**src/rtl/vram_pkg.sv**
```systemverilog
// Shared types for the VRAM write path.
// Defines the buffered write entry and the default VRAM byte-address width.
package vram_pkg;

   localparam int VRAM_ADDR_W = 19;

   typedef struct packed {
      logic [VRAM_ADDR_W-2:0] word;
      logic [15:0]            data;
      logic [1:0]             be;
   } vram_wr_t;

endpackage

```
**src/rtl/vram_wr_fifo.sv**
```systemverilog
// Circular write buffer for vram_write_port.
// Ports: push/push_data allocate, pop retires head, merge folds push_data
// into the newest entry; head_data/tail_data, count, full, empty report state.
module vram_wr_fifo
   import vram_pkg::*;
#(
   parameter int DEPTH = 4
) (
   input  logic                   clk_sys,
   input  logic                   reset,
   input  logic                   push,
   input  logic                   pop,
   input  logic                   merge,
   input  vram_wr_t               push_data,
   output vram_wr_t               head_data,
   output vram_wr_t               tail_data,
   output logic [$clog2(DEPTH):0] count,
   output logic                   full,
   output logic                   empty
);

   localparam int PW = $clog2(DEPTH);
   localparam logic [PW:0] CNT_FULL = (PW+1)'(DEPTH);

   vram_wr_t      mem [DEPTH];
   logic [PW-1:0] head;
   logic [PW-1:0] tail;
   logic [PW-1:0] newest;
   logic          do_push;
   logic          do_pop;

   assign full    = (count == CNT_FULL);
   assign empty   = (count == '0);
   assign do_pop  = pop & ~empty;
   // A full buffer still accepts a push when the head leaves this cycle.
   assign do_push = push & (~full | do_pop);
   assign newest  = tail - 1'b1;

   assign head_data = mem[head];
   assign tail_data = mem[newest];

   always_ff @(posedge clk_sys) begin
      if (reset) begin
         head  <= '0;
         tail  <= '0;
         count <= '0;
      end else begin
         if (do_push) tail <= tail + 1'b1;
         if (do_pop)  head <= head + 1'b1;
         case ({do_push, do_pop})
            2'b10:   count <= count + 1'b1;
            2'b01:   count <= count - 1'b1;
            default: ;
         endcase
      end
   end

   // Storage carries no reset; count gates every read of it.
   always_ff @(posedge clk_sys) begin
      if (do_push) begin
         mem[tail] <= push_data;
      end else if (merge && !empty) begin
         mem[newest].be <= mem[newest].be | push_data.be;
         if (push_data.be[0])
            mem[newest].data[7:0] <= push_data.data[7:0];
         if (push_data.be[1])
            mem[newest].data[15:8] <= push_data.data[15:8];
      end
   end

endmodule

```
**src/rtl/vram_write_port.sv**
```systemverilog
// Buffers CPU writes to VRAM and replays them into free VRAM write slots.
// Ports: Z80 bus (cpu_addr, cpu_din, nMREQ, nWR, nRFSH, vram_sel), slot_free
// in; vram_waddr/wdata/wbe/we write port, cpu_wait and sticky overflow out.
// Build option: VRAM_WRITE_COALESCE_EN merges a byte into the newest entry.
module vram_write_port
   import vram_pkg::*;
#(
   parameter int DEPTH  = 4,
   parameter int ADDR_W = VRAM_ADDR_W
) (
   input  logic              clk_sys,
   input  logic              reset,
   input  logic [ADDR_W-1:0] cpu_addr,
   input  logic [7:0]        cpu_din,
   input  logic              nMREQ,
   input  logic              nWR,
   input  logic              nRFSH,
   input  logic              vram_sel,
   input  logic              slot_free,
   output logic [ADDR_W-2:0] vram_waddr,
   output logic [15:0]       vram_wdata,
   output logic [1:0]        vram_wbe,
   output logic              vram_we,
   output logic              cpu_wait,
   output logic              overflow
);

   localparam int PW = $clog2(DEPTH);
   localparam logic [PW:0] CNT_WAIT = (PW+1)'(DEPTH-1);

   logic          mem_wr;
   logic          old_wr;
   logic          push_req;
   logic          push;
   logic          pop;
   logic          merge;
   logic          full;
   logic          empty;
   logic [PW:0]   count;
   vram_wr_t      entry;
   vram_wr_t      head_data;
   vram_wr_t      tail_data;

   assign mem_wr   = ~nMREQ & ~nWR & nRFSH & vram_sel;
   // Rising edge only: one push per bus write however long it lasts.
   assign push_req = mem_wr & ~old_wr;

   always_comb begin
      entry.word = cpu_addr[ADDR_W-1:1];
      entry.data = {cpu_din, cpu_din};
      entry.be   = cpu_addr[0] ? 2'b10 : 2'b01;
   end

   assign pop = slot_free & ~empty;

`ifdef VRAM_WRITE_COALESCE_EN
   localparam logic [PW:0] CNT_ONE = (PW+1)'(1);
   // The newest entry cannot be merged while it is leaving as the head.
   assign merge = push_req & ~empty
                & (tail_data.word == entry.word)
                & ((tail_data.be & entry.be) == 2'b00)
                & ~(pop & (count == CNT_ONE));
`else
   logic unused_tail;
   assign merge       = 1'b0;
   assign unused_tail = ^tail_data;
`endif

   assign push = push_req & ~merge;

   vram_wr_fifo #(
      .DEPTH (DEPTH)
   ) u_fifo (
      .clk_sys   (clk_sys),
      .reset     (reset),
      .push      (push),
      .pop       (pop),
      .merge     (merge),
      .push_data (entry),
      .head_data (head_data),
      .tail_data (tail_data),
      .count     (count),
      .full      (full),
      .empty     (empty)
   );

   assign cpu_wait = (count >= CNT_WAIT);

   always_ff @(posedge clk_sys) begin
      if (reset) begin
         old_wr     <= 1'b0;
         vram_we    <= 1'b0;
         vram_waddr <= '0;
         vram_wdata <= '0;
         vram_wbe   <= '0;
         overflow   <= 1'b0;
      end else begin
         old_wr  <= mem_wr;
         vram_we <= pop;
         if (pop) begin
            vram_waddr <= head_data.word;
            vram_wdata <= head_data.data;
            vram_wbe   <= head_data.be;
         end
         if (push && full && !pop)
            overflow <= 1'b1;
      end
   end

endmodule
```
**config.mk**
```make
export PLATFORM = ihp-sg13g2
export DESIGN_NAME = vram_write_port
export DESIGN_NICKNAME = d
export VERILOG_FILES = /design/src/rtl/vram_pkg.sv /design/src/rtl/vram_wr_fifo.sv /design/src/rtl/vram_write_port.sv
export SDC_FILE = /design/constraint.sdc
export NUM_CORES = 1
export LEC_CHECK = 0
export ABC_AREA = 1
export BUFFER_PORTS_ARGS = -buffer_cell sg13g2_buf_2
export CORE_MARGIN = 25
export CORE_UTILIZATION = 45
export DETAILED_ROUTE_END_ITERATION = 7
export GPL_ROUTABILITY_DRIVEN = 0
export PLACE_DENSITY = 0.76
export SETUP_SLACK_MARGIN = 0.15
export SYNTH_ARGS = -nofsm -noshare
export SYNTH_HDL_FRONTEND = slang
export SYNTH_SLANG_ARGS = --single-unit
```
**constraint.sdc**
```tcl
create_clock -name clk_sys -period 1.4 [get_ports clk_sys]
set_input_delay 0.07 -clock clk_sys [delete_from_list [all_inputs] [get_ports clk_sys]]
set_output_delay 0.07 -clock clk_sys [all_outputs]
set_load 0.01 [all_outputs]
```
==> impl_summary.log, run 1 <==
[metrics] Post-Synthesis Cells: 719
[metrics] Max Cap Viol: 0
[metrics] initial antenna violation count: 0
[metrics] post-route minimum period: 1180 ps
[metrics] I/O pins: 73
[metrics] wire length the detailed router placed on Metal2: 12,600 um
[metrics] fin crit share: 84.2%
[metrics] ordered cell list for the critical path: inv_2, nor2_1, nand2_1, nor2b_2, inv_2, nor2_2, nand2_2, buf_8, buf_4, o21ai_1
[metrics] Levels on crit path: 10
[metrics] capture point of the worst path: u_fifo.mem[3][0]
[metrics] Max VDD drop: 9.42 mV
[metrics] overall die width: 216 um
[metrics] cell class contributing the biggest share of worst-path delay: simple AND/OR/NAND/NOR gates
[metrics] Area growth syn-to-layout: 33.7%
[metrics] crit path capture type: register
[metrics] TritonCTS clock tree: built
[metrics] Most common cell on crit path: sg13g2_inv_2
[metrics] status: complete, but fails checks
[metrics] detail-routed via count per cell: 5.32
[metrics] primary flip-flop cell chosen by synthesis mapping: sg13g2_dfrbpq_1
[metrics] R2R depth: 10
[metrics] cell area after synthesis: 12,400 sq um
[metrics] Final Max Slew Viols: 0
[metrics] Floorplan Core Area: 26,800 sq um
[metrics] critical path fanouts, max: 6
[metrics] endpoint of the worst-slack reg-to-reg timing path: u_fifo.mem[3][0]
[metrics] final setup skew: 13.7 ps
[metrics] fraction of layout instances using a drive strength above 1: 15.8%
[metrics] clock latency at the later pin of the worst-skew pair: 380 ps
[metrics] classification of the worst setup path: reg2reg
[metrics] number of inserted filler cells in the final layout: 1,382
[metrics] die extent in y: 216 um
[metrics] clock slew at reported path FFs: 20 ps
[metrics] # rows: 43
[metrics] routed wirelength normalized by instance count: 21.9 um
[metrics] pwr dens: 867 nW/um^2
[metrics] # diodes: 0
[metrics] number of routed nets with antenna violations: 0
[metrics] clock tree buffer depth: 3
[metrics] fraction of the yosys area taken by sequential cells: 59.4%
[metrics] Syn Area/Cell: 17.2 sq um
[metrics] CTS root buffer: sg13g2_buf_8
[metrics] final worst setup slack: 222 ps
[metrics] max-fanout violation count: 1
[metrics] Metal3 wirelength from detailed routing: 10,100 um
[metrics] Metal4 WL post-DR: 631 um
[metrics] Nets: 1,090
[metrics] setup repair after global routing missed its margin: yes
[metrics] estimated wirelength of the detail-placed design: 16,800 um
[metrics] R2R Setup Slk: 220 ps
[metrics] worst r2r src: u_fifo.count[2]
[metrics] number of register bits inferred by synthesis: 150
[metrics] Pleak: 753 nW
[metrics] via count of the first global-routing pass: 5,835
[metrics] count of endpoints failing setup in the final report: 0
[metrics] routed wire length: 23,300 um
[metrics] leading cell types in the layout, fill and taps excluded: sg13g2_tiehi, sg13g2_dfrbpq_1, sg13g2_o21ai_1
[metrics] Total Routing Usage GR: 6.87%
[metrics] full die area: 46,600 sq um
[metrics] Max-Slew Margin vs Limit: 90.5%
[metrics] via count: 5,657
[metrics] CP bufs+invs: 4
[metrics] CP required: 1640 ps
[metrics] clock tree sinks: 150
[metrics] CP startpoint kind: register
[metrics] largest net degree at the start of global routing: 17
[metrics] effective utilization at floorplan: 46.1%
[metrics] Fin Setup TNS: 0 ps
[metrics] Cell variety after synth: 25
[metrics] TritonCTS Buffers: 49
[metrics] Largest stage delay, worst path: 180 ps
[metrics] violated checks: max-fanout violations
[metrics] Slowest-stage cell, CP: sg13g2_dfrbpq_2
[metrics] most common library cell in the layout ignoring fill and taps: sg13g2_tiehi
[metrics] residual overflow from global routing: 0
[metrics] warnings from Yosys: 1
[metrics] Post-Place Setup Slack: 157 ps
[metrics] Highest Clock Rate: 849 MHz
[metrics] wire length of the first global-routing pass: 36,600 um
[metrics] Port-buffer cells: 72
[metrics] maximum level of the CTS H-tree: 5
[metrics] residual DRC count: 0
[metrics] worst hold-check path type: in2reg
[metrics] Critical Path AT: 1420 ps
[metrics] Worst Max-Slew Pin Slew: 239 ps
[metrics] final hold violation count: 0
[metrics] iteration-0 DRC count of the detailed router: 248
[metrics] Well-Tap Cells: 0
[metrics] timing startpoint of the critical path: u_fifo.count[2]
[metrics] First-pass DRT Iterations: 4
cell usage after synthesis, types with 4 or more instances:
| cell | number | area share, % |
|---|---|---|
| sg13g2_a21oi_1 | 62 | 4.5 |
| sg13g2_a22oi_1 | 27 | 2.4 |
| sg13g2_buf_1 | 31 | 1.8 |
| sg13g2_buf_2 | 14 | 1.0 |
| sg13g2_buf_4 | 10 | 1.2 |
| sg13g2_dfrbpq_1 | 150 | 59 |
| sg13g2_inv_1 | 69 | 3.0 |
| sg13g2_mux2_1 | 27 | 4.0 |
| sg13g2_nand2_1 | 120 | 7.0 |
| sg13g2_nand2_2 | 4 | 0.35 |
| sg13g2_nand2b_1 | 28 | 2.1 |
| sg13g2_nand3_1 | 5 | 0.37 |
| sg13g2_nor2_1 | 13 | 0.76 |
| sg13g2_o21ai_1 | 142 | 10 |
cell families after synthesis:
family / count (synthesis) / share of synthesized area [%]
buffers and inverters: 129 / 7.74
AND/OR/NAND/NOR: 179 / 11.3
flip-flops: 150 / 59.4
AO/OA/AOI/OAI: 232 / 17.4
XOR/XNOR: 1 / 0.117
multiplexers: 27 / 3.96
other: 1 / 0.0586
sequential cells by signal, summed over array words and instances (netlist names):
signal / count
u_fifo.mem: 112
vram_waddr: 18
u_fifo.tail: 2
vram_wbe: 2
u_fifo.count: 3
vram_we: 1
vram_wdata: 8
old_wr: 1
overflow: 1
u_fifo.head: 2
worst min-delay path, cell delays in order:
cell and delay, ps:
sg13g2_buf_2 70, sg13g2_nand2_2 40, sg13g2_buf_1 170, sg13g2_nor2_1 70
where the power goes:
group / switching [W] / internal [W]
clock: 0.00150 / 0.00341
sequential: 0.000262 / 0.00683
combinational: 0.00130 / 0.00106
total: 0.00306 / 0.0113
cell type report:
class	instances	area (sq um)	area share, %
multi-input cells	439	4070	24.6
inverters	71	390	2.36
clock buffers	49	1500	9.09
flip-flops and latches	150	7350	44.4
tie cells	150	1090	6.58
clock inverters	10	54.4	0.329
repair buffers	195	2100	12.7
worst min-delay path by stage:
stage,to,slack [ps],start,cells after the start
5_1_grt,vram_we,40,slot_free,4
3_3_place_gp,old_wr,210,nWR,2
6_report,vram_we,70,slot_free,4
2_1_floorplan,old_wr,130,nWR,1
4_1_cts,vram_wdata[15],60,slot_free,4
3_5_place_dp,old_wr,210,nMREQ,2
through the flow:
stage                     hold slack (ps)  cell area (sq um)  utilization (%)  instances  power (W)
final                                68.3              16600             61.7       1064     0.0144
after global routing                 43.9              16600             61.7       1064     0.0150
after CTS                            57.0              16300             60.7       1056     0.0144
after detailed placement              207              14200             53.0        965    0.00942
after global placement                209              14200             53.0        965    0.00936
after floorplan                       129              13500                -        868    0.00853
timing repair:
action	4_1_cts	5_1_grt
endpoints found under the hold margin	119	0
gates resized for setup	0	36
endpoints found under the setup margin	2	103
hold buffers	31	0
setup buffers	1	8
pin swaps	1	7
metal layers:
layer | track usage [%] | share of wire (%)
Metal2 | 17.2 | 54
Metal3 | 10.8 | 43
Metal4 | 0.173 | 2.7
Metal5 | 0 | 0
Note: power is estimated with default switching activity, not from simulation.
==> inputs of run 2 (changes only) <==
==> constraint.sdc (replaced) <==
create_clock -name clk_sys -period 1.1 [get_ports clk_sys]
set_input_delay 0.055 -clock clk_sys [delete_from_list [all_inputs] [get_ports clk_sys]]
set_output_delay 0.055 -clock clk_sys [all_outputs]
set_load 0.01 [all_outputs]
==> run 2 against run 1 <==
Net effect: via count rose by 10%; clock power rose by 29%; worst setup slack got worse by 390 ps; power rose by 39%; sequential power rose by 28%; critical path depth rose by 1; the run ends with negative hold slack, max-fanout violations, negative setup slack unresolved; sequential share of layout area fell by 5.7 points; first-iteration DRC count rose by 57%; design area rose by 15%; largest cell class unchanged.
==> impl_summary.log, run 2 (synthesized netlist as in run 1, its figures left out) <==
[metrics] Worst Max-Slew Pin Slew: 212 ps (-27.3 ps)
[metrics] worst hold-check path type: in2reg
[metrics] Area growth syn-to-layout: 53.4%
[metrics] clock tree sinks: 150 (unchanged)
[metrics] Total Routing Usage GR: 7.77% (+0.90 points)
[metrics] Final Max Slew Viols: 0 (unchanged)
[metrics] overall die width: 216 um (unchanged)
[metrics] via count: 6,243 (+10%)
[metrics] number of inserted filler cells in the final layout: 1,041 (-25%)
[metrics] top routing layer used: Metal4
[metrics] worst-case hold slack: -15.2 ps (-83.5 ps)
[metrics] CP required: 1360 ps (-280 ps)
[metrics] # rows: 43 (unchanged)
[metrics] CTS root buffer: sg13g2_buf_8
[metrics] status: complete, but fails checks
[metrics] maximum level of the CTS H-tree: 5 (unchanged)
[metrics] fin crit share: 115% (+31 points)
[metrics] R2R depth: 11 (+1)
[metrics] TritonCTS Buffers: 49 (unchanged)
[metrics] Clk network pwr share: 31.8% (-2.4 points)
[metrics] most common library cell in the layout ignoring fill and taps: sg13g2_tiehi
[metrics] Max Cap Viol: 0 (unchanged)
[metrics] pwr dens: 1050 nW/um^2 (+21%)
[metrics] final core utilization: 70.7% (+9.1 points)
[metrics] final setup skew: 21.0 ps (+7.28 ps)
[metrics] # diodes: 0 (unchanged)
[metrics] via count of the first global-routing pass: 6,246 (+7.0%)
[metrics] max-fanout violation count: 1 (unchanged)
[metrics] Metal3 wirelength from detailed routing: 11,600 um (+15%)
[metrics] net switching share of the total power: 22.2% (+0.89 points)
[metrics] number of routed nets with antenna violations: 0 (unchanged)
[metrics] critical path fanouts, max: 6 (unchanged)
[metrics] die extent in y: 216 um (unchanged)
[metrics] capture endpoint of the worst hold path: overflow
[metrics] Pleak: 699 nW (-7.2%)
[metrics] registers with the highest flip-flop counts: u_fifo.mem x112, vram_waddr x18, vram_wdata x8
[metrics] fraction of layout instances using a drive strength above 1: 26.2% (+10 points)
[metrics] post-route minimum period: 1260 ps (+85.1 ps)
[metrics] Well-Tap Cells: 0 (unchanged)
[metrics] Nets: 1,136 (+4.2%)
[metrics] detail-routed via count per cell: 5.62 (+5.7%)
[metrics] routed wirelength normalized by instance count: 25.7 um (+18%)
[metrics] wire length the detailed router placed on Metal2: 15,900 um (+27%)
[metrics] number of flip-flops under the largest register name: 112 (unchanged)
[metrics] Post-Place Setup Slack: -16.3 ps (-174 ps)
[metrics] final hold violation count: 1 (+1)
[metrics] sequential power share: 45.7% (-3.7 points)
[metrics] hold path startpoint: slot_free
[metrics] timing startpoint of the critical path: u_fifo.count[2]
[metrics] initial antenna violation count: 0 (unchanged)
[metrics] instance count along the most critical hold path: 5 (+1)
[metrics] top register by number of flip-flops: u_fifo.mem
[metrics] setup repair after global routing missed its margin: yes
[metrics] clock slew at reported path FFs: 30 ps (about the same)
[metrics] Max VDD drop: 17.7 mV (+88%)
[metrics] residual overflow from global routing: 0 (unchanged)
[metrics] endpoint of the worst-slack reg-to-reg timing path: u_fifo.mem[2][35]
[metrics] crit path capture type: register
[metrics] clock tree buffer depth: 3 (unchanged)
[metrics] Floorplan Core Area: 26,800 sq um (unchanged)
[metrics] clock latency at the later pin of the worst-skew pair: 380 ps (about the same)
[metrics] combinational fraction of design power: 22.4% (+5.9 points)
[metrics] internal power: 0.0155 W (+37%)
[metrics] Highest Clock Rate: 792 MHz (-6.7%)
[metrics] Port-buffer cells: 72 (unchanged)
[metrics] area occupied by multi-input gates: 4290 sq um (+5.4%)
[metrics] net switching power: 0.00442 W (+44%)
[metrics] residual DRC count: 0 (unchanged)
[metrics] R2R Setup Slk: -160 ps (-390 ps)
[metrics] classification of the worst setup path: reg2reg
[metrics] Metal4 WL post-DR: 1110 um (+75%)
[metrics] leading cell types in the layout, fill and taps excluded: sg13g2_tiehi, sg13g2_dfrbpq_1, sg13g2_o21ai_1
[metrics] Critical Path AT: 1520 ps (+100 ps)
[metrics] final worst setup slack: -163 ps (-385 ps)
[metrics] footprint of the flip-flops and latches: 7360 sq um (about the same)
[metrics] largest net degree at the start of global routing: 17 (unchanged)
[metrics] full die area: 46,600 sq um (unchanged)
[metrics] First-pass DRT Iterations: 4 (unchanged)
[metrics] count of endpoints failing setup in the final report: 123 (+123)
[metrics] TritonCTS clock tree: built
[metrics] Max-Slew Margin vs Limit: 91.6% (+1.1 points)
[metrics] violated checks: negative hold slack, max-fanout violations, negative setup slack
[metrics] CP startpoint kind: register
[metrics] worst r2r src: u_fifo.count[2]
[metrics] estimated wirelength of the detail-placed design: 16,900 um (+0.71%)
[metrics] routed wire length: 28,600 um (+23%)
[metrics] effective utilization at floorplan: 46.1% (unchanged)
[metrics] wire length of the first global-routing pass: 41,500 um (+13%)
[metrics] I/O pins: 73 (unchanged)
[metrics] iteration-0 DRC count of the detailed router: 389 (+57%)
==> run 2: what timing repair did <==
| action | CTS | global route |
|---|---|---|
| setup buffers | 30 | 21 |
| endpoints found under the hold margin | 120 | 6 |
| pin swaps | 21 | 24 |
| gates resized for setup | 169 | 57 |
| hold buffers | 29 | 1 |
| setup endpoints to repair | 143 | 146 |
==> run 2: worst max path at each step <==
stage / to / slack (ps) / cells after the start
after global routing: u_fifo.mem[2][26] / -270 / 10
after floorplan: u_fifo.mem[3][15] / 90 / 9
after CTS: u_fifo.mem[1][17] / -40 / 10
after detailed placement: u_fifo.mem[1][32] / -20 / 10
after global placement: u_fifo.mem[3][30] / 3 / 10
final: u_fifo.mem[2][35] / -160 / 11
==> run 2: power by group through the flow <==
stage	sequential (W)	combinational, W	clock [W]
finish	0.00910	0.00447	0.00633
detailed placement	0.00911	0.00306	0
global placement	0.00908	0.00300	0
CTS	0.00908	0.00402	0.00630
global route	0.00918	0.00482	0.00664
floorplan	0.00908	0.00179	0
==> run 2: layout make-up <==
cell class | instances | area share (%)
repair buffers | 241 | 22.6
clock buffers | 50 | 7.96
inverters | 71 | 2.10
multi-input cells | 439 | 22.6
clock inverters | 10 | 0.287
tie cells | 150 | 5.73
flip-flops and latches | 150 | 38.7
==> run 2: critical path: stages (launching register included) <==
cell	delay, ps
sg13g2_dfrbpq_2	180
sg13g2_inv_2	40
sg13g2_nor2_2	40
sg13g2_nand2_2	40
sg13g2_nor2b_2	180
sg13g2_buf_1	120
sg13g2_nand3_1	100
sg13g2_buf_2	130
sg13g2_buf_16	100
sg13g2_buf_8	80
sg13g2_buf_16	70
sg13g2_o21ai_1	70
==> run 2: metrics by stage <==
step	cells	setup TNS, ps	power (W)	instance area [sq um]
finish	1111	-12040	0.0199	19000
global route	1111	-23920	0.0206	19000
CTS	1089	-563	0.0194	18300
detailed placement	970	-49.7	0.0122	14500
global placement	970	0	0.0121	14500
floorplan	868	0	0.0109	13500
==> run 2: layer usage <==
metal	GRT usage (%)	up-vias
Metal5	0	-
Metal4	0.0768	0
Metal3	11.9	186
Metal2	20.0	2912
Metal1	-	3145
